$ cat config.mk
export PLATFORM = ihp-sg13g2
export DESIGN_NAME = mul_arbiter
export DESIGN_NICKNAME = d
export VERILOG_FILES = /design/src/rtl/mul_arb_pkg.sv /design/src/rtl/rr_picker.sv /design/src/rtl/mul_arbiter.sv
export SDC_FILE = /design/constraint.sdc
export NUM_CORES = 1
export LEC_CHECK = 0
export ABC_AREA = 1
export BUFFER_PORTS_ARGS = -buffer_cell sg13g2_buf_2
export CAP_MARGIN = 30
export CORE_ASPECT_RATIO = 0.9
export CORE_MARGIN = 18
export CORE_UTILIZATION = 49
export CTS_CLUSTER_DIAMETER = 100
export DETAILED_ROUTE_END_ITERATION = 8
export PLACE_DENSITY = 0.82
export SLEW_MARGIN = 25
export SYNTH_ARGS = -nofsm -noshare
export SYNTH_HDL_FRONTEND = slang
export SYNTH_SLANG_ARGS = --single-unit
$ cat constraint.sdc
create_clock -name clk -period 4.1 [get_ports clk]
set_input_delay 0.82 -clock clk [delete_from_list [all_inputs] [get_ports clk]]
set_output_delay 0.82 -clock clk [all_outputs]
set_load 0.005 [all_outputs]
$ cat src/rtl/mul_arb_pkg.sv
`default_nettype none
// ============================================================================
// Module      : mul_arb_pkg
// Description : Shared types and constants for the multiplier arbiter:
//               FSM state encoding, timeout substitute result and the
//               width of the completed-operation counter.
// Revision    : 1.0 - initial release
// ============================================================================
package mul_arb_pkg;

  // Arbiter FSM states
  typedef enum logic [2:0] {
    ST_IDLE  = 3'd0,
    ST_ISSUE = 3'd1,
    ST_WAIT  = 3'd2,
    ST_RESP  = 3'd3,
    ST_HUNG  = 3'd4
  } state_e;

  // Result returned to a requester whose operation timed out (quiet NaN)
  localparam logic [31:0] C_QNAN = 32'h7FC0_0000;

  // Width of the saturating completed-operation counter
  localparam int C_OPCNT_W = 16;

endpackage : mul_arb_pkg
`default_nettype wire

$ cat src/rtl/rr_picker.sv
`default_nettype none
// ============================================================================
// Module      : rr_picker
// Description : Combinational round-robin selector. Returns the first set
//               request at or after the pointer (wrapping) as a one-hot
//               grant plus its binary index.
// Revision    : 1.0 - initial release
// ============================================================================
module rr_picker #(
  parameter int NUM_REQ = 4,
  parameter int IDX_W   = $clog2(NUM_REQ)
) (
  input  logic [NUM_REQ-1:0] req_i,
  input  logic [IDX_W-1:0]   ptr_i,
  output logic               any_o,
  output logic [NUM_REQ-1:0] grant_o,
  output logic [IDX_W-1:0]   idx_o
);

  // Candidate index, one bit wider so ptr+k never overflows before the wrap
  logic [IDX_W:0] w_cand;

  // Scan requesters starting at the pointer; the first hit wins
  always_comb begin
    any_o   = 1'b0;
    grant_o = '0;
    idx_o   = '0;
    w_cand  = '0;
    for (int k = 0; k < NUM_REQ; k++) begin
      w_cand = {1'b0, ptr_i} + (IDX_W+1)'(k);
      if (w_cand >= (IDX_W+1)'(NUM_REQ)) begin
        w_cand = w_cand - (IDX_W+1)'(NUM_REQ);
      end
      if (!any_o && req_i[w_cand[IDX_W-1:0]]) begin
        any_o                      = 1'b1;
        idx_o                      = w_cand[IDX_W-1:0];
        grant_o[w_cand[IDX_W-1:0]] = 1'b1;
      end
    end
  end

endmodule : rr_picker
`default_nettype wire

$ cat src/rtl/mul_arbiter.sv
`default_nettype none
// ============================================================================
// Module      : mul_arbiter
// Description : Round-robin arbiter sharing one single-precision multiplier
//               (ready/done handshake) among NUM_REQ requesters. Operands
//               are latched for the whole operation, results are returned
//               on a shared bus with a one-hot done strobe, and a watchdog
//               substitutes a quiet NaN and locks up if the multiplier hangs.
// Revision    : 1.0 - initial release
// ============================================================================
module mul_arbiter
  import mul_arb_pkg::*;
#(
  parameter int NUM_REQ = 4,
  parameter int TIMEOUT = 255
) (
  input  logic                  clk,
  input  logic                  rst,
  input  logic [NUM_REQ-1:0]    req_valid,
  input  logic [32*NUM_REQ-1:0] req_op1,
  input  logic [32*NUM_REQ-1:0] req_op2,
  output logic [NUM_REQ-1:0]    req_ack,
  output logic [NUM_REQ-1:0]    resp_done,
  output logic [31:0]           resp_res,
  output logic                  resp_err,
  output logic                  mul_ready,
  output logic [31:0]           mul_op1,
  output logic [31:0]           mul_op2,
  input  logic [31:0]           mul_res,
  input  logic                  mul_done,
  output logic                  hung,
  output logic [C_OPCNT_W-1:0]  op_count
);

  localparam int IDX_W = $clog2(NUM_REQ);

  state_e                 state_q;
  logic [IDX_W-1:0]       ptr_q;
  logic [IDX_W-1:0]       gidx_q;
  logic [NUM_REQ-1:0]     grant_q;
  logic [15:0]            wd_q;
  logic [NUM_REQ-1:0]     req_ack_q;
  logic [NUM_REQ-1:0]     resp_done_q;
  logic [31:0]            resp_res_q;
  logic                   resp_err_q;
  logic                   mul_ready_q;
  logic [31:0]            mul_op1_q;
  logic [31:0]            mul_op2_q;
  logic                   hung_q;
  logic [C_OPCNT_W-1:0]   op_count_q;

  logic [IDX_W-1:0]       ptr_d;
  logic [16:0]            wd_d;
  logic [C_OPCNT_W-1:0]   op_count_d;

  logic                   w_any;
  logic [NUM_REQ-1:0]     w_grant;
  logic [IDX_W-1:0]       w_gidx;

  rr_picker #(
    .NUM_REQ (NUM_REQ),
    .IDX_W   (IDX_W)
  ) u_rr_picker (
    .req_i   (req_valid),
    .ptr_i   (ptr_q),
    .any_o   (w_any),
    .grant_o (w_grant),
    .idx_o   (w_gidx)
  );

  // Next pointer, watchdog increment and saturating counter increment
  always_comb begin
    ptr_d      = (gidx_q == IDX_W'(NUM_REQ-1)) ? '0 : gidx_q + 1'b1;
    wd_d       = {1'b0, wd_q} + 17'd1;
    op_count_d = (op_count_q == '1) ? op_count_q : op_count_q + 1'b1;
  end

  // Arbiter FSM; every output is a register updated here
  always_ff @(posedge clk or posedge rst) begin
    if (rst) begin
      state_q     <= ST_IDLE;
      ptr_q       <= '0;
      gidx_q      <= '0;
      grant_q     <= '0;
      wd_q        <= '0;
      req_ack_q   <= '0;
      resp_done_q <= '0;
      resp_res_q  <= '0;
      resp_err_q  <= 1'b0;
      mul_ready_q <= 1'b0;
      mul_op1_q   <= '0;
      mul_op2_q   <= '0;
      hung_q      <= 1'b0;
      op_count_q  <= '0;
    end else begin
      // Single-cycle strobes drop unless re-asserted below
      req_ack_q   <= '0;
      mul_ready_q <= 1'b0;
      resp_done_q <= '0;
      resp_err_q  <= 1'b0;
      case (state_q)
        ST_IDLE: begin
          // A multiplier still showing done from the last operation must
          // clear before a new start pulse, or it could be mistaken for
          // completion of the next one.
          if (w_any && !mul_done) begin
            gidx_q      <= w_gidx;
            grant_q     <= w_grant;
            mul_op1_q   <= req_op1[32*int'(w_gidx) +: 32];
            mul_op2_q   <= req_op2[32*int'(w_gidx) +: 32];
            req_ack_q   <= w_grant;
            mul_ready_q <= 1'b1;
            state_q     <= ST_ISSUE;
          end
        end
        ST_ISSUE: begin
          ptr_q   <= ptr_d;
          wd_q    <= '0;
          state_q <= ST_WAIT;
        end
        ST_WAIT: begin
          if (mul_done) begin
            resp_res_q  <= mul_res;
            resp_done_q <= grant_q;
            op_count_q  <= op_count_d;
            state_q     <= ST_RESP;
          end else if (wd_d == 17'(TIMEOUT)) begin
            resp_res_q  <= C_QNAN;
            resp_err_q  <= 1'b1;
            resp_done_q <= grant_q;
            hung_q      <= 1'b1;
            state_q     <= ST_RESP;
          end else begin
            wd_q <= wd_d[15:0];
          end
        end
        ST_RESP: begin
          state_q <= hung_q ? ST_HUNG : ST_IDLE;
        end
        ST_HUNG: begin
          state_q <= ST_HUNG;
        end
        default: begin
          state_q <= ST_IDLE;
        end
      endcase
    end
  end

  assign req_ack   = req_ack_q;
  assign resp_done = resp_done_q;
  assign resp_res  = resp_res_q;
  assign resp_err  = resp_err_q;
  assign mul_ready = mul_ready_q;
  assign mul_op1   = mul_op1_q;
  assign mul_op2   = mul_op2_q;
  assign hung      = hung_q;
  assign op_count  = op_count_q;

endmodule : mul_arbiter
`default_nettype wire

$ cat ihp-sg13g2_excerpts/config.mk
# Excerpt of ihp-sg13g2/config.mk
# A value set with ?= is a default, which the design's own settings replace.
export DONT_USE_CELLS += \
sg13g2_lgcp_1 \
sg13g2_sighold \
sg13g2_slgcp_1 \
sg13g2_dfrbp_2
export IO_PLACER_V ?= Metal2
export IO_PLACER_H ?= Metal3
export CORE_MARGIN ?= 17.5
export PLACE_DENSITY ?= 0.65
export MIN_ROUTING_LAYER    ?= Metal2
export MAX_ROUTING_LAYER    ?= Metal5
$ cat ihp-sg13g2_excerpts/tech.lef
# Excerpt of ihp-sg13g2/lef/sg13g2_tech.lef
LAYER Metal1
  TYPE ROUTING ;
  DIRECTION HORIZONTAL ;
  PITCH 0.42 ;
  WIDTH 0.16 ;
END Metal1
LAYER Metal2
  TYPE ROUTING ;
  DIRECTION VERTICAL ;
  PITCH 0.48 ;
  WIDTH 0.20 ;
END Metal2
LAYER Metal3
  TYPE ROUTING ;
  DIRECTION HORIZONTAL ;
  PITCH 0.42 ;
  WIDTH 0.20 ;
END Metal3
LAYER Metal4
  TYPE ROUTING ;
  DIRECTION VERTICAL ;
  PITCH 0.48 ;
  WIDTH 0.20 ;
END Metal4
LAYER Metal5
  TYPE ROUTING ;
  DIRECTION HORIZONTAL ;
  PITCH 0.42 ;
  WIDTH 0.20 ;
END Metal5
# Excerpt of ihp-sg13g2/lef/sg13g2_stdcell.lef
SITE CoreSite
  CLASS CORE ;
  SIZE 0.48 BY 3.78 ;
END CoreSite
$ cat ihp-sg13g2_excerpts/setRC.tcl
# Excerpt of ihp-sg13g2/setRC.tcl
# Resistance in kohm and capacitance in pF, per um of wire. Final timing uses extracted values instead.
set_layer_rc -layer Metal2 -resistance 2.53519E-03 -capacitance 1.69121E-04
set_layer_rc -layer Metal3 -resistance 1.54329E-03 -capacitance 1.82832E-04
set_layer_rc -layer Metal4 -resistance 6.31424E-04 -capacitance 1.66454E-04
set_layer_rc -layer Metal5 -resistance 6.84051E-04 -capacitance 8.57431E-05
set_wire_rc -signal -resistance 2.07259E-03 -capacitance 1.73072E-04
set_wire_rc -clock -resistance 2.48603E-03 -capacitance 1.44812E-04
$ cat ihp-sg13g2_excerpts/cells.lib
/* Parts of the Liberty data used for synthesis and timing (excerpt, values as in the source). It
   holds, for a selection of cell families, the type with the most total area after synthesis of run
   1. It also covers part of the worst setup path after layout of run 1. Some of that path's arcs
   have their delay table, in full. Everything else is left out. */
/* ihp-sg13g2/lib/sg13g2_stdcell_typ_1p20V_25C.lib */
library (sg13g2_stdcell_typ_1p20V_25C) {
  delay_model : table_lookup;
  capacitive_load_unit (1,pf);
  leakage_power_unit : "1pW";
  time_unit : "1ns";
  voltage_unit : "1V";
  nom_temperature : 25;
  nom_voltage : 1.2;
  operating_conditions (sg13g2_stdcell_typ_1p20V_25C) {
    process : 1;
    temperature : 25;
    voltage : 1.2;
  }
  lu_table_template (TIMING_DELAY_7x7ds1) {
    variable_1 : input_net_transition;
    variable_2 : total_output_net_capacitance;
  }
  cell (sg13g2_a22oi_1) {
    area : 10.8486;
    cell_leakage_power : 138.865;
    pin (Y) {
      direction : "output";
      function : "!((A1*A2)+(B1*B2))";
      max_capacitance : 0.3;
    }
    pin (A1) {
      direction : "input";
      capacitance : 0.00310361;
    }
    pin (A2) {
      direction : "input";
      capacitance : 0.00309569;
    }
    pin (B1) {
      direction : "input";
      capacitance : 0.00303787;
    }
    pin (B2) {
      direction : "input";
      capacitance : 0.00301539;
    }
  }
  cell (sg13g2_dfrbpq_1) {
    area : 48.9888;
    cell_leakage_power : 510.516;
    pin (Q) {
      direction : "output";
      function : "IQ";
      max_capacitance : 0.3;
    }
    pin (CLK) {
      direction : "input";
      capacitance : 0.00276968;
    }
    pin (D) {
      direction : "input";
      capacitance : 0.00141962;
    }
    pin (RESET_B) {
      direction : "input";
      capacitance : 0.00508666;
    }
    ff (IQ,IQN) {
      clear : "RESET_B'";
      clocked_on : "CLK";
      next_state : "D";
    }
  }
  cell (sg13g2_mux2_1) {
    area : 18.144;
    pin (X) {
      direction : "output";
      function : "(!S*A0)+(S*A1)";
      max_capacitance : 0.3;
      timing () {
        related_pin : "A1";
        timing_sense : positive_unate;
        timing_type : combinational;
        cell_rise (TIMING_DELAY_7x7ds1) {
          index_1 ("0.0186, 0.0966, 0.174, 0.3294, 0.6408, 1.263, 2.5074");
          index_2 ("0.001, 0.0234, 0.039, 0.0648, 0.108, 0.18, 0.3");
          values ( \
            "0.0739772, 0.147182, 0.190821, 0.262339, 0.381917, 0.58114, 0.91278", \
            "0.10688, 0.181721, 0.225516, 0.297168, 0.416751, 0.61599, 0.948034", \
            "0.128941, 0.206308, 0.25024, 0.32202, 0.441679, 0.640791, 0.972701", \
            "0.160148, 0.242939, 0.28699, 0.358847, 0.478802, 0.678058, 1.00997", \
            "0.203497, 0.297555, 0.341776, 0.413615, 0.533619, 0.732956, 1.0646", \
            "0.258935, 0.371554, 0.417337, 0.490087, 0.608886, 0.808814, 1.13903", \
            "0.327581, 0.465905, 0.518083, 0.59248, 0.712915, 0.912528, 1.24421" \
          );
        }
      }
    }
    pin (A0) {
      direction : "input";
      capacitance : 0.00278055;
    }
    pin (A1) {
      direction : "input";
      capacitance : 0.00288461;
    }
    pin (S) {
      direction : "input";
      capacitance : 0.00505031;
    }
  }
  cell (sg13g2_nand2_1) {
    area : 7.2576;
    cell_leakage_power : 81.2456;
    pin (Y) {
      direction : "output";
      function : "!(A*B)";
      max_capacitance : 0.3;
    }
    pin (A) {
      direction : "input";
      capacitance : 0.00288593;
    }
    pin (B) {
      direction : "input";
      capacitance : 0.00297812;
    }
  }
  cell (sg13g2_nor2_2) {
    area : 10.8864;
    pin (Y) {
      direction : "output";
      function : "!(A+B)";
      max_capacitance : 0.3;
      timing () {
        related_pin : "B";
        timing_sense : negative_unate;
        timing_type : combinational;
        cell_rise (TIMING_DELAY_7x7ds1) {
          index_1 ("0.0186, 0.0966, 0.174, 0.3294, 0.6408, 1.263, 2.5074");
          index_2 ("0.001, 0.0234, 0.039, 0.0648, 0.108, 0.18, 0.3");
          values ( \
            "0.0310609, 0.0993172, 0.144975, 0.219761, 0.344584, 0.552478, 0.899323", \
            "0.0515849, 0.133242, 0.179925, 0.255235, 0.380412, 0.588677, 0.935714", \
            "0.062146, 0.161613, 0.212425, 0.289809, 0.415365, 0.623506, 0.970105", \
            "0.0767924, 0.204997, 0.266687, 0.354271, 0.486423, 0.696637, 1.04305", \
            "0.0960221, 0.26652, 0.346924, 0.456857, 0.612191, 0.839146, 1.19266", \
            "0.121341, 0.34647, 0.454533, 0.599503, 0.797765, 1.07213, 1.46405", \
            "0.153764, 0.45101, 0.594452, 0.790402, 1.05603, 1.41106, 1.90204" \
          );
        }
      }
    }
    pin (A) {
      direction : "input";
      capacitance : 0.00580332;
    }
    pin (B) {
      direction : "input";
      capacitance : 0.00560432;
    }
  }
}
* Word-level counts from Yosys, hierarchy flattened
Cells that the tools add are included.
Word-level totals: bits of input ports 295, register bits 150
Operators by class: mux-type cells 53, $lt $le $gt $ge 12, bitwise logic cells 5, reductions and logical operators 21, add/subtract/negate cells 10, equality and inequality tests 11, shift-type cells 2
Operators with widths (number):
- 128-bit by 8-bit variable part select with 32-bit output | 2
- 32-bit two-way mux | 2
- 4-bit two-way mux | 9
- 16-bit two-way mux | 2
- 16-bit one-hot mux with 2 select lines | 1
- 2-bit two-way mux | 9
- 16-bit by 1-bit adder with 17-bit output, second input constant | 1
- 17-bit by 8-bit equality test with 1-bit output, second input constant | 1
- 1-bit two-way mux | 17
- 16-bit by 1-bit adder with 16-bit output, second input constant | 1
- 16-bit equality test, second input constant | 1
- 3-bit one-hot mux with 5 select lines | 1
- 2-bit by 3-bit < comparator with 1-bit output, second input constant | 4
- 3-bit two-way mux | 4
- 4-bit OR | 3
- 3-bit >= comparator, second input constant | 3
- 3-bit AND reduction | 3
- 1-bit binary-select mux with 2-bit select | 4
- 1-bit demux with 2-bit select | 4
- 2-bit by 1-bit >= comparator with 1-bit output, second input constant | 4
- 1-bit logical AND | 8
- 2-bit by 1-bit subtractor with 2-bit output, second input constant | 4
- 2-bit by 2-bit adder with 3-bit output, second input constant | 2
- 3-bit by 2-bit equality test with 1-bit output, second input constant | 2
- 13 further kinds | 22

* Longest topological paths before layout
Gate-level depths: netlist of run 1.
depth after elaboration 17, depth in mapped cells 20, gate-level depth less buffers 18

* Modules after synthesis
A second synthesis of run 1 with hierarchy kept.
Second synthesis, totals: cells, all modules 1052, area, all modules 15832.5 um2
By module, submodules not included:
- mul_arbiter | cells each 962, times used 1, area an instance 14957.9 um2, seq. area each 7348.3 um2
- rr_picker | cells each 90, times used 1, area an instance 874.5 um2, seq. area each 0.0 um2

* Worst setup path before layout of run 1
Ideal clock, no wire load.
path kind input port to flip-flop, start in req_valid[0], end reg mul_op1_q[0] (netlist: mul_op1[0]), arrival 1994 ps, required time 3983 ps, setup time 117 ps, stages on the path 14, buffers on the path 3, slack 1989 ps, cell sequence inv_1 > a21o_1 > o21ai_1 > nor2_1 > nand2b_1 > nand4_1 > buf_2 > nor2_1 > buf_2 > buf_1 > a22oi_1 > nor2_1 > a21oi_1 > nand2_1
Between the ends: longest elaborated chain between the ends 14, elaborated cells on any way between the ends 25
RTL lines:
- start, declared | RTL line mul_arbiter.sv:19 | input logic [NUM_REQ-1:0] req_valid,
- parallel branches: the longest is 14 deep, another holds 1-bit binary-select mux with 2-bit select
- end signal, assigned | RTL line mul_arbiter.sv:109 | mul_op1_q <= req_op1[32*int'(w_gidx) +: 32];
- end, declared | RTL line mul_arbiter.sv:47 | logic [31:0] mul_op1_q;
Parallel ways; which one is timed is not known. The select of a mux whose other input is x is not followed. A chain may end at the register's enable or synchronous reset.

* Worst setup path after layout of run 1
start reg ptr_q[0], end reg mul_op1_q[26] (netlist: mul_op1[26])
Between the ends: longest elaborated chain between the ends 16, elaborated cells on any way between the ends 40
RTL lines:
- start, declared | RTL line mul_arbiter.sv:38 | logic [IDX_W-1:0] ptr_q;
- start signal, assigned | RTL line mul_arbiter.sv:117 | ptr_q <= ptr_d;
- parallel branches: the longest is 16 deep, another holds 2-bit by 1-bit adder with 3-bit output
Parallel ways; which one is timed is not known. The select of a mux whose other input is x is not followed.

* Use of the excerpt's cells after synthesis of run 1
Instances and area:
- dfrbpq_1 | number 150, area of all instances 7348.3 um2
- nand2_1 | number 150, area of all instances 1088.6 um2
- a22oi_1 | number 73, area of all instances 791.9 um2
- mux2_1 | number 20, area of all instances 362.9 um2
- nor2_2 | number 24, area of all instances 261.3 um2
- other types (26) | number 605, area of all instances 5367.0 um2
- total | number 1022, area of all instances 15220.1 um2

* Worst setup path after layout of run 1, arc by arc
With extracted wires. A load is pins plus wire; the timer also models wire resistance, so a delay can differ from the table's value at that load.
Start of the path: path kind flip-flop to flip-flop, launch clock arrival 0.3577 ns
Arcs:
- dfrbpq_1 | pins CLK->Q, transitions rise->rise, wire delay to the input 0.0000 ns, input slew 0.0229 ns, load capacitance 0.0184 pF, arc delay 0.2090 ns
- buf_1 | pins A->X, transitions rise->rise, wire delay to the input 0.0002 ns, input slew 0.0824 ns, load capacitance 0.0348 pF, arc delay 0.1745 ns
- buf_1 | pins A->X, transitions rise->rise, wire delay to the input 0.0007 ns, input slew 0.1474 ns, load capacitance 0.0224 pF, arc delay 0.1602 ns
- inv_2 | pins A->Y, transitions rise->fall, wire delay to the input 0.0002 ns, input slew 0.0992 ns, load capacitance 0.0297 pF, arc delay 0.0866 ns
- nor2_2 | pins B->Y, transitions fall->rise, wire delay to the input 0.0005 ns, input slew 0.0678 ns, load capacitance 0.0118 pF, arc delay 0.0809 ns
- nor2_1 | pins A->Y, transitions rise->fall, wire delay to the input 0.0001 ns, input slew 0.0728 ns, load capacitance 0.0185 pF, arc delay 0.0946 ns
- nand2_1 | pins B->Y, transitions fall->rise, wire delay to the input 0.0003 ns, input slew 0.0778 ns, load capacitance 0.0028 pF, arc delay 0.0521 ns
- nor2b_1 | pins B_N->Y, transitions rise->rise, wire delay to the input 0.0000 ns, input slew 0.0364 ns, load capacitance 0.0082 pF, arc delay 0.1216 ns
- inv_1 | pins A->Y, transitions rise->fall, wire delay to the input 0.0001 ns, input slew 0.0878 ns, load capacitance 0.0099 pF, arc delay 0.0672 ns
- nor3_1 | pins C->Y, transitions fall->rise, wire delay to the input 0.0001 ns, input slew 0.0483 ns, load capacitance 0.0152 pF, arc delay 0.1927 ns
- inv_1 | pins A->Y, transitions rise->fall, wire delay to the input 0.0002 ns, input slew 0.2204 ns, load capacitance 0.0132 pF, arc delay 0.1155 ns
- nand2_1 | pins B->Y, transitions fall->rise, wire delay to the input 0.0001 ns, input slew 0.0863 ns, load capacitance 0.0036 pF, arc delay 0.0582 ns
- nand2_1 | pins B->Y, transitions rise->fall, wire delay to the input 0.0000 ns, input slew 0.0412 ns, load capacitance 0.0306 pF, arc delay 0.1681 ns
- buf_1 | pins A->X, transitions fall->fall, wire delay to the input 0.0001 ns, input slew 0.1811 ns, load capacitance 0.0290 pF, arc delay 0.1771 ns
- buf_1 | pins A->X, transitions fall->fall, wire delay to the input 0.0002 ns, input slew 0.0968 ns, load capacitance 0.0387 pF, arc delay 0.1761 ns
- buf_1 | pins A->X, transitions fall->fall, wire delay to the input 0.0004 ns, input slew 0.1249 ns, load capacitance 0.0311 pF, arc delay 0.1668 ns
- buf_1 | pins A->X, transitions fall->fall, wire delay to the input 0.0006 ns, input slew 0.1027 ns, load capacitance 0.0292 pF, arc delay 0.1566 ns
- buf_1 | pins A->X, transitions fall->fall, wire delay to the input 0.0003 ns, input slew 0.0968 ns, load capacitance 0.0257 pF, arc delay 0.1473 ns
- nand2b_1 | pins B->Y, transitions fall->rise, wire delay to the input 0.0001 ns, input slew 0.0860 ns, load capacitance 0.0106 pF, arc delay 0.0828 ns
- nand3_1 | pins C->Y, transitions rise->fall, wire delay to the input 0.0002 ns, input slew 0.0662 ns, load capacitance 0.0073 pF, arc delay 0.1118 ns
- o21ai_1 | pins B1->Y, transitions fall->rise, wire delay to the input 0.0001 ns, input slew 0.0975 ns, load capacitance 0.0041 pF, arc delay 0.0636 ns
- mux2_1 | pins A1->X, transitions rise->rise, wire delay to the input 0.0000 ns, input slew 0.0813 ns, load capacitance 0.0020 pF, arc delay 0.1037 ns
At the end point: arrival 3.1290 ns, required time 4.3440 ns, slack 1.2150 ns

==> flow_summary.yaml, run 1 <==
drt:
  firstDrtPassIters: 4
  wl_per_cell_um: 29.3
  drc: 0
  drt-initial-drc-count: 566
  routed-wl-metal3_um: 19200
  routed_via_density: 5.88
  routed_wirelength_um: 45100
  antenna_left: 0
  wl_metal2_um: 23500
  metal4_length_um: 2440
  topRoutingLayerUsed: "Metal5"
  num_vias: 9055
synth:
  synth_top_area_cell: "dfrbpq_1"
  synth_cells: 1022
  ys_types: 31
  synth_flop_cell: "dfrbpq_1"
  synth_top_area_share_pct: 48.3
  syn_avg_cell_area_um2: 14.9
  synth.cell_area_um2: 15200
  synth_fp_nets: 1317
  synth_area_leaders: "dfrbpq_1 (48%), nand2_1 (7.2%), a22oi_1 (5.2%)"
  yosys_warnings: 1
  ys_ff_latch: 150
  ys_seq_area_share_pct: 48.3
cts:
  clkSinkCount: 150
  path_clk_slew_ns: 0.02
  root_buffer: "buf_8"
  ctsHoldBuffers: 0
  htreeDepth: 5
  insertion_delay_ns: 0.37
  cts_tree: "done"
  cts_resized: 0
  cts_buffers: 49
  cts_max_path_buffers: 3
  postCtsSetupBuffers: 0
grt:
  grt_usage_pct: 12.8
  overflow: 0
  grt_pass1_wl_um: 65900
  grt_pass1_vias: 9185
  antenna_found_initial: 0
  grt_max_degree: 17
die:
  start_util_pct: 50.5
  core_area_um2: 30100
  taps: 0
  die_h_um: 203
  die_area_um2: 45100
  pin_count: 418
  die_w_um: 222
  num_rows: 43
worst_setup_path:
  worstPathCellList: "buf_1 -> buf_1 -> inv_2 -> nor2_2 -> nor2_1 -> nand2_1 -> nor2b_1 -> inv_1 -> nor3_1 -> inv_1 -> nand2_1 -> nand2_1 -> buf_1 -> buf_1 -> buf_1 -> buf_1 -> buf_1 -> nand2b_1 -> nand3_1 -> o21ai_1 -> mux2_1"
  path_buf_inv: 10
  worst_ep_arrival_time_ns: 3.13
  cp_slowest_cell: "dfrbpq_1"
  endpoint_kind: "flop"
  critPathRequiredTime_ns: 4.34
  cp_max_fo: 8
  cpPeakStageDelay_ns: 0.21
  critPathTopFamily: "buffers and inverters"
  crit_top_cell: "buf_1"
  crit_type: "reg -> reg"
  startpoint_type: "flop"
status:
  run_status: "finished with violations"
  violations: "fanout limit"
cells_and_area:
  antennaDiodeCount: 0
  nNetsFinal: 1827
  synthToLayoutAreaGrowth_pct: 35.8
  layout_common_cells: "buf_2 (421), nand2_1 (150), dfrbpq_1 (150)"
  drive_gt1_share_pct: 33.8
  nFillCells: 1500
  final_common_cell: "buf_2"
  fin_util_pct: 68.6
worst_hold_path:
  hold_class: "reg -> reg"
power_and_ir_drop:
  leakage_nw: 740
  peakVddDrop_uv: 5930
  p_per_area_nw_per_um2: 348
timing:
  finalSetupViolCount: 0
  drv_fanout: 1
  post-route-min-period_ns: 2.89
  finalMaxSlewViolations: 0
  slew_headroom_pct: 81.0
  rsz0062_at_grt: "false"
  fmax_mhz: 347
  finalCritPeriodShare_pct: 70.4
  fin_worst_skew_ns: 0.0139
  max_slew.worst_pin.slew_ns: 0.476
  whs_ns: 0.283
  final.setup.tns_ns: 0
  report.final.hold_viol_count: 0
placement:
  place_congestion: 0.620
  io_buffer_count: 417
  dp_hpwl_um: 37600
job:
  maxCapViolCount: 0
synth_stat cells (4+ instances only):
library cell and count:
buf_1 33, nor2_2 24, buf_2 25, nor3_1 6
nor3_2 4, buf_4 7, nand2_2 10, o21ai_1 83
nand2b_1 74, xor2_1 4, nand3_1 75, dfrbpq_1 150
a21oi_1 58, inv_1 67, nand4_1 6, mux2_1 20
a22oi_1 73, a21o_1 6, inv_2 4, nand2_1 150
nor2_1 107, xnor2_1 18
worst reg2reg max path: cells and delay by family, from the launching register on:
kind / cells / stage delay [ns]
buffers and inverters: 10 / 1.45
AND/OR/NAND/NOR: 9 / 0.95
AO/OA/AOI/OAI: 1 / 0.06
multiplexers: 1 / 0.10
flip-flops: 1 / 0.21
cell families after synthesis:
| logic type | Yosys count | synth area share (%) |
|---|---|---|
| AND/OR/NAND/NOR | 467 | 25.6 |
| AO/OA/AOI/OAI | 220 | 14.1 |
| flip-flops | 150 | 48.3 |
| XOR/XNOR | 22 | 2.10 |
| multiplexers | 20 | 2.38 |
| buffers and inverters | 143 | 7.49 |
routing by layer:
metal,vias to the layer above,GRT usage (%)
Metal3,301,19.8
Metal2,4198,31.6
Metal4,6,1.02
Metal1,4550,-
Metal5,-,0
path summary, 6_finish.rpt:
path	start	endpoint	slack (ns)	cells after the start
worst max-delay path	ptr_q[0]	mul_op1[26]	1.21	21
worst min-delay path	grant_q[2]	resp_done[2]	0.28	1
worst max register to register	ptr_q[0]	mul_op1[26]	1.21	21
worst min register to register	grant_q[2]	resp_done[2]	0.28	1
max in group asynchronous	rst	req_ack[0]	2.25	6
min in group asynchronous	rst	op_count[11]	0.85	2
where the power goes:
group          internal (mW)  switching [mW]  total [mW]
Combinational           1.04            1.57        2.60
Sequential              2.71           0.193        2.90
Clock                   1.16           0.519        1.68
state kept, by name, indices dropped and copies added (netlist names):
register	cells
req_ack	4
wd_q	16
gidx_q	2
op_count	16
state_q	3
mul_ready	1
resp_done	4
ptr_q	2
resp_err	1
mul_op1	32
resp_res	32
mul_op2	32
hung	1
grant_q	4
through the flow:
stage | area [um2] | setup slack (ns) | power [mW] | instances
2_1_floorplan | 15200 | 0.516 | 4.51 | 1022
3_3_place_gp | 19100 | 1.09 | 5.40 | 1481
3_5_place_dp | 19100 | 0.989 | 5.47 | 1481
4_1_cts | 20700 | 1.26 | 7.16 | 1540
5_1_grt | 20700 | 0.944 | 7.56 | 1540
6_report | 20700 | 1.21 | 7.19 | 1540
layout make-up:
class / count / area [um2] / area share, %
Sequential cell: 150 / 7350 / 35.5
Clock buffer: 49 / 1500 / 7.28
Timing Repair Buffer: 528 / 4600 / 22.2
Multi-Input combinational cell: 729 / 6740 / 32.6
Inverter: 74 / 434 / 2.10
Clock inverter: 10 / 54.4 / 0.263
Note: power is estimated with default switching activity, not from simulation.
==> run 2, diff against run 1 <==
- CORE_UTILIZATION: 49 -> 45
- PLACE_DENSITY: 0.82 -> 0.79
- clock period: 4.1 -> 2.4 ns (I/O delays scaled with it)
==> run 2 against run 1 <==
Compared with the run above:
- the run still ends with fanout limit unresolved
- core utilization decreased by 4.8 points
- critical path depth fell by 3
- combinational power up 80%
- flip-flop and latch count is the same
- global-route usage down 0.96 points
- routed wire length grew 0.69%
- critical endpoint is now mul_op1[24]
- largest power group unchanged
==> flow_summary.yaml, run 2 (synthesis results as in run 1) <==
die:
  pin_count: 418
  start_util_pct: 46.3
  num_rows: 45
  core_area_um2: 32900
  die_area_um2: 48400
  taps: 0
  die_w_um: 230
  die_h_um: 210
timing:
  report.final.hold_viol_count: 0
  rsz0062_at_grt: "false"
  fmax_mhz: 453
  finalCritPeriodShare_pct: 91.9
  max_slew.worst_pin.slew_ns: 0.229
  slew_headroom_pct: 90.9
  finalSetupViolCount: 0
  drv_fanout: 1
  fin_worst_skew_ns: 0.00477
  post-route-min-period_ns: 2.21
  final.setup.tns_ns: 0
  worst_slack_ns: 0.193
  finalMaxSlewViolations: 0
cells_and_area:
  antennaDiodeCount: 0
  layout_common_cells: "buf_2 (432), nand2_1 (150), dfrbpq_1 (150)"
  multi_input_area_um2: 6740
  nNetsFinal: 1853
  synthToLayoutAreaGrowth_pct: 38.0
  fin_util_pct: 63.9
  nFillCells: 1676
  final_common_cell: "buf_2"
  drive_gt1_share_pct: 34.9
  ff_latch_area_um2: 7350
  fin_cells: 1566
drt:
  routed_wirelength_um: 45400
  drt-initial-drc-count: 506
  routed_via_density: 5.87
  drc: 0
  wl_per_cell_um: 29.0
  antenna_left: 0
  num_vias: 9189
  firstDrtPassIters: 4
grt:
  grt_pass1_wl_um: 66100
  overflow: 0
  grt_usage_pct: 11.9
  grt_max_degree: 17
  grt_pass1_vias: 9108
  antenna_found_initial: 0
power_and_ir_drop:
  peakVddDrop_uv: 12900
  p_per_area_nw_per_um2: 594
  power_mw: 12.5
  leakage_nw: 907
worst_setup_path:
  critPathRequiredTime_ns: 2.65
  cp_max_fo: 8
  worst_ep_arrival_time_ns: 2.45
  crit_type: "reg -> reg"
  endpoint_kind: "flop"
  startpoint_type: "flop"
status:
  run_status: "finished with violations"
  violations: "fanout limit"
cts:
  ctsHoldBuffers: 0
  path_clk_slew_ns: 0.03
  htreeDepth: 5
  clkSinkCount: 150
  insertion_delay_ns: 0.37
  cts_tree: "done"
  postCtsSetupBuffers: 0
  cts_buffers: 49
  root_buffer: "buf_8"
  cts_max_path_buffers: 3
  cts_resized: 0
placement:
  dpl_worst_slack_ns: 0.142
  place_congestion: 0.586
  dp_hpwl_um: 37600
  io_buffer_count: 417
  dp_cells: 1506
job:
  maxCapViolCount: 0
worst_hold_path:
  hold_class: "in -> reg"
[run 2: cell types whose count changed in the layout (fill, tap and decap cells not counted), sizes merged]
cell  change
buf      +26
[run 2: critical path: stages (launching register included)]
cell      delay [ns]
dfrbpq_1        0.27
inv_2           0.10
nor2_1          0.11
nor2_1          0.11
nand2_1         0.06
nor2b_1         0.13
inv_1           0.08
nor3_1          0.16
nand2_1         0.09
nand4_1         0.07
buf_1           0.13
inv_2           0.05
nor2_2          0.15
buf_8           0.13
buf_1           0.17
a22oi_1         0.10
nor2_1          0.08
a21oi_1         0.05
nand2_1         0.04
[run 2: worst paths after layout]
check	cells past startpoint	end	from	slack, ns
min in group asynchronous	2	mul_op2[30]	rst	0.38
worst max register to register	18	mul_op1[24]	ptr_q[1]	0.19
max in group asynchronous	5	mul_op1[19]	rst	1.34
worst min register to register	2	resp_done[0]	grant_q[0]	0.29
worst max-delay path	18	mul_op1[24]	ptr_q[1]	0.19
worst min-delay path	3	resp_res[7]	mul_res[7]	0.28
[run 2: report_power, final]
group | internal (mW) | switching [mW]
sequential | 4.63 | 0.334
clock | 1.99 | 0.859
combinational | 1.97 | 2.71
total | 8.58 | 3.90
[run 2: final cells by class]
type	count	area share (%)
sequential	150	35.0
multi-input combinational	729	32.1
timing repair buffer	554	23.5
clock buffer	49	7.16
inverter	74	2.07
clock inverter	10	0.259
[run 2: per-stage QoR]
step	instance area [um2]	hold WS, ns
6_report	21000	0.281
5_1_grt	21000	0.252
4_1_cts	21000	0.257
3_5_place_dp	19400	0.280
3_3_place_gp	19400	0.276
2_1_floorplan	15200	0.264
[run 2: routing by layer]
layer / GRT usage, % / routed length (um) / vias to the layer above
Metal5: 0 / 48 / -
Metal4: 0.150 / 2040 / 5
Metal3: 18.6 / 19100 / 299
Metal2: 29.7 / 24200 / 4283
Metal1: - / - / 4602
==> run 3, diff against run 2 <==
- ABC_AREA: 1 -> unset
- PLACE_DENSITY: 0.79 -> 0.78
==> run 3 against run 2 <==
Compared with the run above:
- the flow still finishes with violations (fanout limit)
- setup slack improved by 0.39 ns
- core utilization decreased by 3.2 points
- sequential power about the same
- register-to-register slack improved by 0.39 ns
- flip-flop and latch count unchanged
- global-route usage decreased by 0.74 points
- largest power group unchanged
- critical endpoint is now resp_res[5]
- first-iteration DRC count decreased by 26%
- clock skew increased by 0.0069 ns
- cell area increased by 2.0%
- total power decreased by 13%
- sequential share of layout area decreased by 0.68 points
==> flow_summary.yaml, run 3 <==
status:
  run_status: "finished with violations"
  violations: "fanout limit"
timing:
  finalSetupViolCount: 0
  max_slew.worst_pin.slew_ns: 0.413
  finalCritPeriodShare_pct: 75.7
  slew_headroom_pct: 83.5
  whs_ns: 0.270
  finalMaxSlewViolations: 0
  fin_worst_skew_ns: 0.0116
  report.final.hold_viol_count: 0
  rsz0062_at_grt: "false"
  drv_fanout: 1
  fmax_mhz: 550
  final.setup.tns_ns: 0
  post-route-min-period_ns: 1.82
worst_setup_path:
  worst_ep_arrival_time_ns: 2.05
  startpoint: "wd_q[4]"
  endpoint_kind: "flop"
  cpPeakStageDelay_ns: 0.37
  critPathRequiredTime_ns: 2.63
  setup.worst_path.end: "resp_res[5]"
  cp.depth: 6
  reg2reg_depth: 6
  worstReg2RegStart: "wd_q[4]"
  cp_slowest_cell: "a21oi_1"
  worstPathCellList: "nand4_1 -> nor4_1 -> o21ai_1 -> a21oi_1 -> buf_1 -> o21ai_1"
  path_buf_inv: 1
  startpoint_type: "flop"
  critPathTopFamily: "compound AO/OA/AOI/OAI gates"
  r2r_slack_ns: 0.58
  crit_top_cell: "o21ai_1"
  cp_max_fo: 8
  r2r_end: "resp_res[5]"
  crit_type: "reg -> reg"
cts:
  cts_tree: "done"
  cts_resized: 0
  cts_max_path_buffers: 3
  htreeDepth: 5
  root_buffer: "buf_8"
  cts_buffers: 49
  postCtsSetupBuffers: 0
  path_clk_slew_ns: 0.03
  insertion_delay_ns: 0.37
  ctsHoldBuffers: 0
  clkSinkCount: 150
die:
  die_h_um: 215
  taps: 0
  die_w_um: 235
  pin_count: 418
  core_area_um2: 35300
  num_rows: 47
  start_util_pct: 45.5
  die_area_um2: 50600
cells_and_area:
  final_design_area_no_fill_um2: 21400
  layout_common_cells: "buf_2 (423), inv_1 (319), dfrbpq_1 (150)"
  nNetsFinal: 1837
  antennaDiodeCount: 0
  drive_gt1_share_pct: 30.9
  final_common_cell: "buf_2"
  synthToLayoutAreaGrowth_pct: 33.4
  nFillCells: 1804
synth:
  synth_top_area_cell: "dfrbpq_1"
  synth.cell_area_um2: 16100
  ys_ff_latch: 150
  synth_compound_area_share_pct: 11.2
  synth_fp_nets: 1330
  synth_most_common_cell: "inv_1"
  synth_comb_area_leader: "multiplexers"
  ys_seq_area_share_pct: 45.8
  synth_area_leaders: "dfrbpq_1 (46%), mux2_1 (15%), inv_1 (11%)"
  synth_flop_cell: "dfrbpq_1"
  synth_cells: 1035
  synth_top_area_share_pct: 45.8
  synth_xor_area_share_pct: 1.18
  ys_types: 33
  yosys_warnings: 1
  yosys.area_share.simple_pct: 11.0
  synth_common_cells: "inv_1 (310), dfrbpq_1 (150), mux2_1 (137)"
  muxShareOfSynthArea_pct: 15.5
  syn_avg_cell_area_um2: 15.5
power_and_ir_drop:
  peakVddDrop_uv: 7520
  switching_power_mw: 2.68
  power_mw: 10.8
  pwr-share-comb_pct: 27.8
  leakage_nw: 1030
  p_per_area_nw_per_um2: 505
  p_seq_share_pct: 45.9
  clkPwrFrac_pct: 26.4
  power.internal_mw: 8.15
  switching_share_pct: 24.7
placement:
  io_buffer_count: 417
  place_congestion: 0.648
  dp_hpwl_um: 35900
  dpl-instance-area_um2: 19900
drt:
  drt-initial-drc-count: 373
  routed_wirelength_um: 43200
  num_vias: 8495
  firstDrtPassIters: 4
  drc: 0
  antenna_left: 0
  routed_via_density: 5.48
  wl_per_cell_um: 27.9
grt:
  grt_max_degree: 17
  metal4_usage_pct: 0.114
  grtUsagemetal2_pct: 24.4
  grt_pass1_wl_um: 64500
  grt_usage_pct: 11.1
  grt-busiest-layer: "Metal2"
  antenna_found_initial: 0
  grt_pass1_vias: 9308
  use_metal3_pct: 20.3
  overflow: 0
worst_hold_path:
  hold_class: "reg -> reg"
  min_path_cells: 1
  hp-start: "grant_q[0]"
job:
  maxCapViolCount: 0
==> run 3: stage by stage <==
step	cells	worst slack (ns)	utilization [%]
finish	1550	0.582	60.7
CTS	1550	0.602	60.7
detailed placement	1491	0.415	56.3
floorplan	1035	0.408	-
global placement	1491	0.506	56.3
global route	1550	0.417	60.7
==> run 3: cell families (layout without fill, tap and decap cells) <==
| kind of cell | after synthesis | in the layout |
|---|---|---|
| simple gates | 208 | 208 |
| flops | 150 | 150 |
| compound gates | 150 | 150 |
| buf+inv | 377 | 892 |
| mux | 137 | 137 |
| xor+xnor | 13 | 13 |
==> run 3: power by group through the flow <==
stage / Clock (mW) / Sequential, mW / Combinational [mW]
4_1_cts: 2.90 / 4.97 / 3.01
2_1_floorplan: 0 / 4.90 / 1.83
3_5_place_dp: 0 / 4.98 / 3.01
3_3_place_gp: 0 / 4.96 / 2.93
5_1_grt: 3.02 / 5.04 / 3.30
6_report: 2.86 / 4.97 / 3.01
==> run 3: how the worst min path moves through the flow <==
stage                         to  slack, ns
floorplan           resp_done[0]       0.25
global placement    resp_done[1]       0.26
detailed placement  resp_done[3]       0.26
global route         resp_res[7]       0.24
finish              resp_done[0]       0.27
CTS                  resp_res[9]       0.25
==> run 3: cell type report <==
type                    count  area [um2]  area share, %
repair buffers            522        4570           21.3
multi-input cells         508        6250           29.2
clock buffers              49        1500           7.02
inverters                 311        1700           7.92
clock inverters            10        54.4          0.254
flip-flops and latches    150        7350           34.3
==> run 3: layer usage <==
layer,share of wire [%],routed length (um)
Metal2,47,20200
Metal3,51,22200
Metal4,1.8,767
Metal5,0.081,35
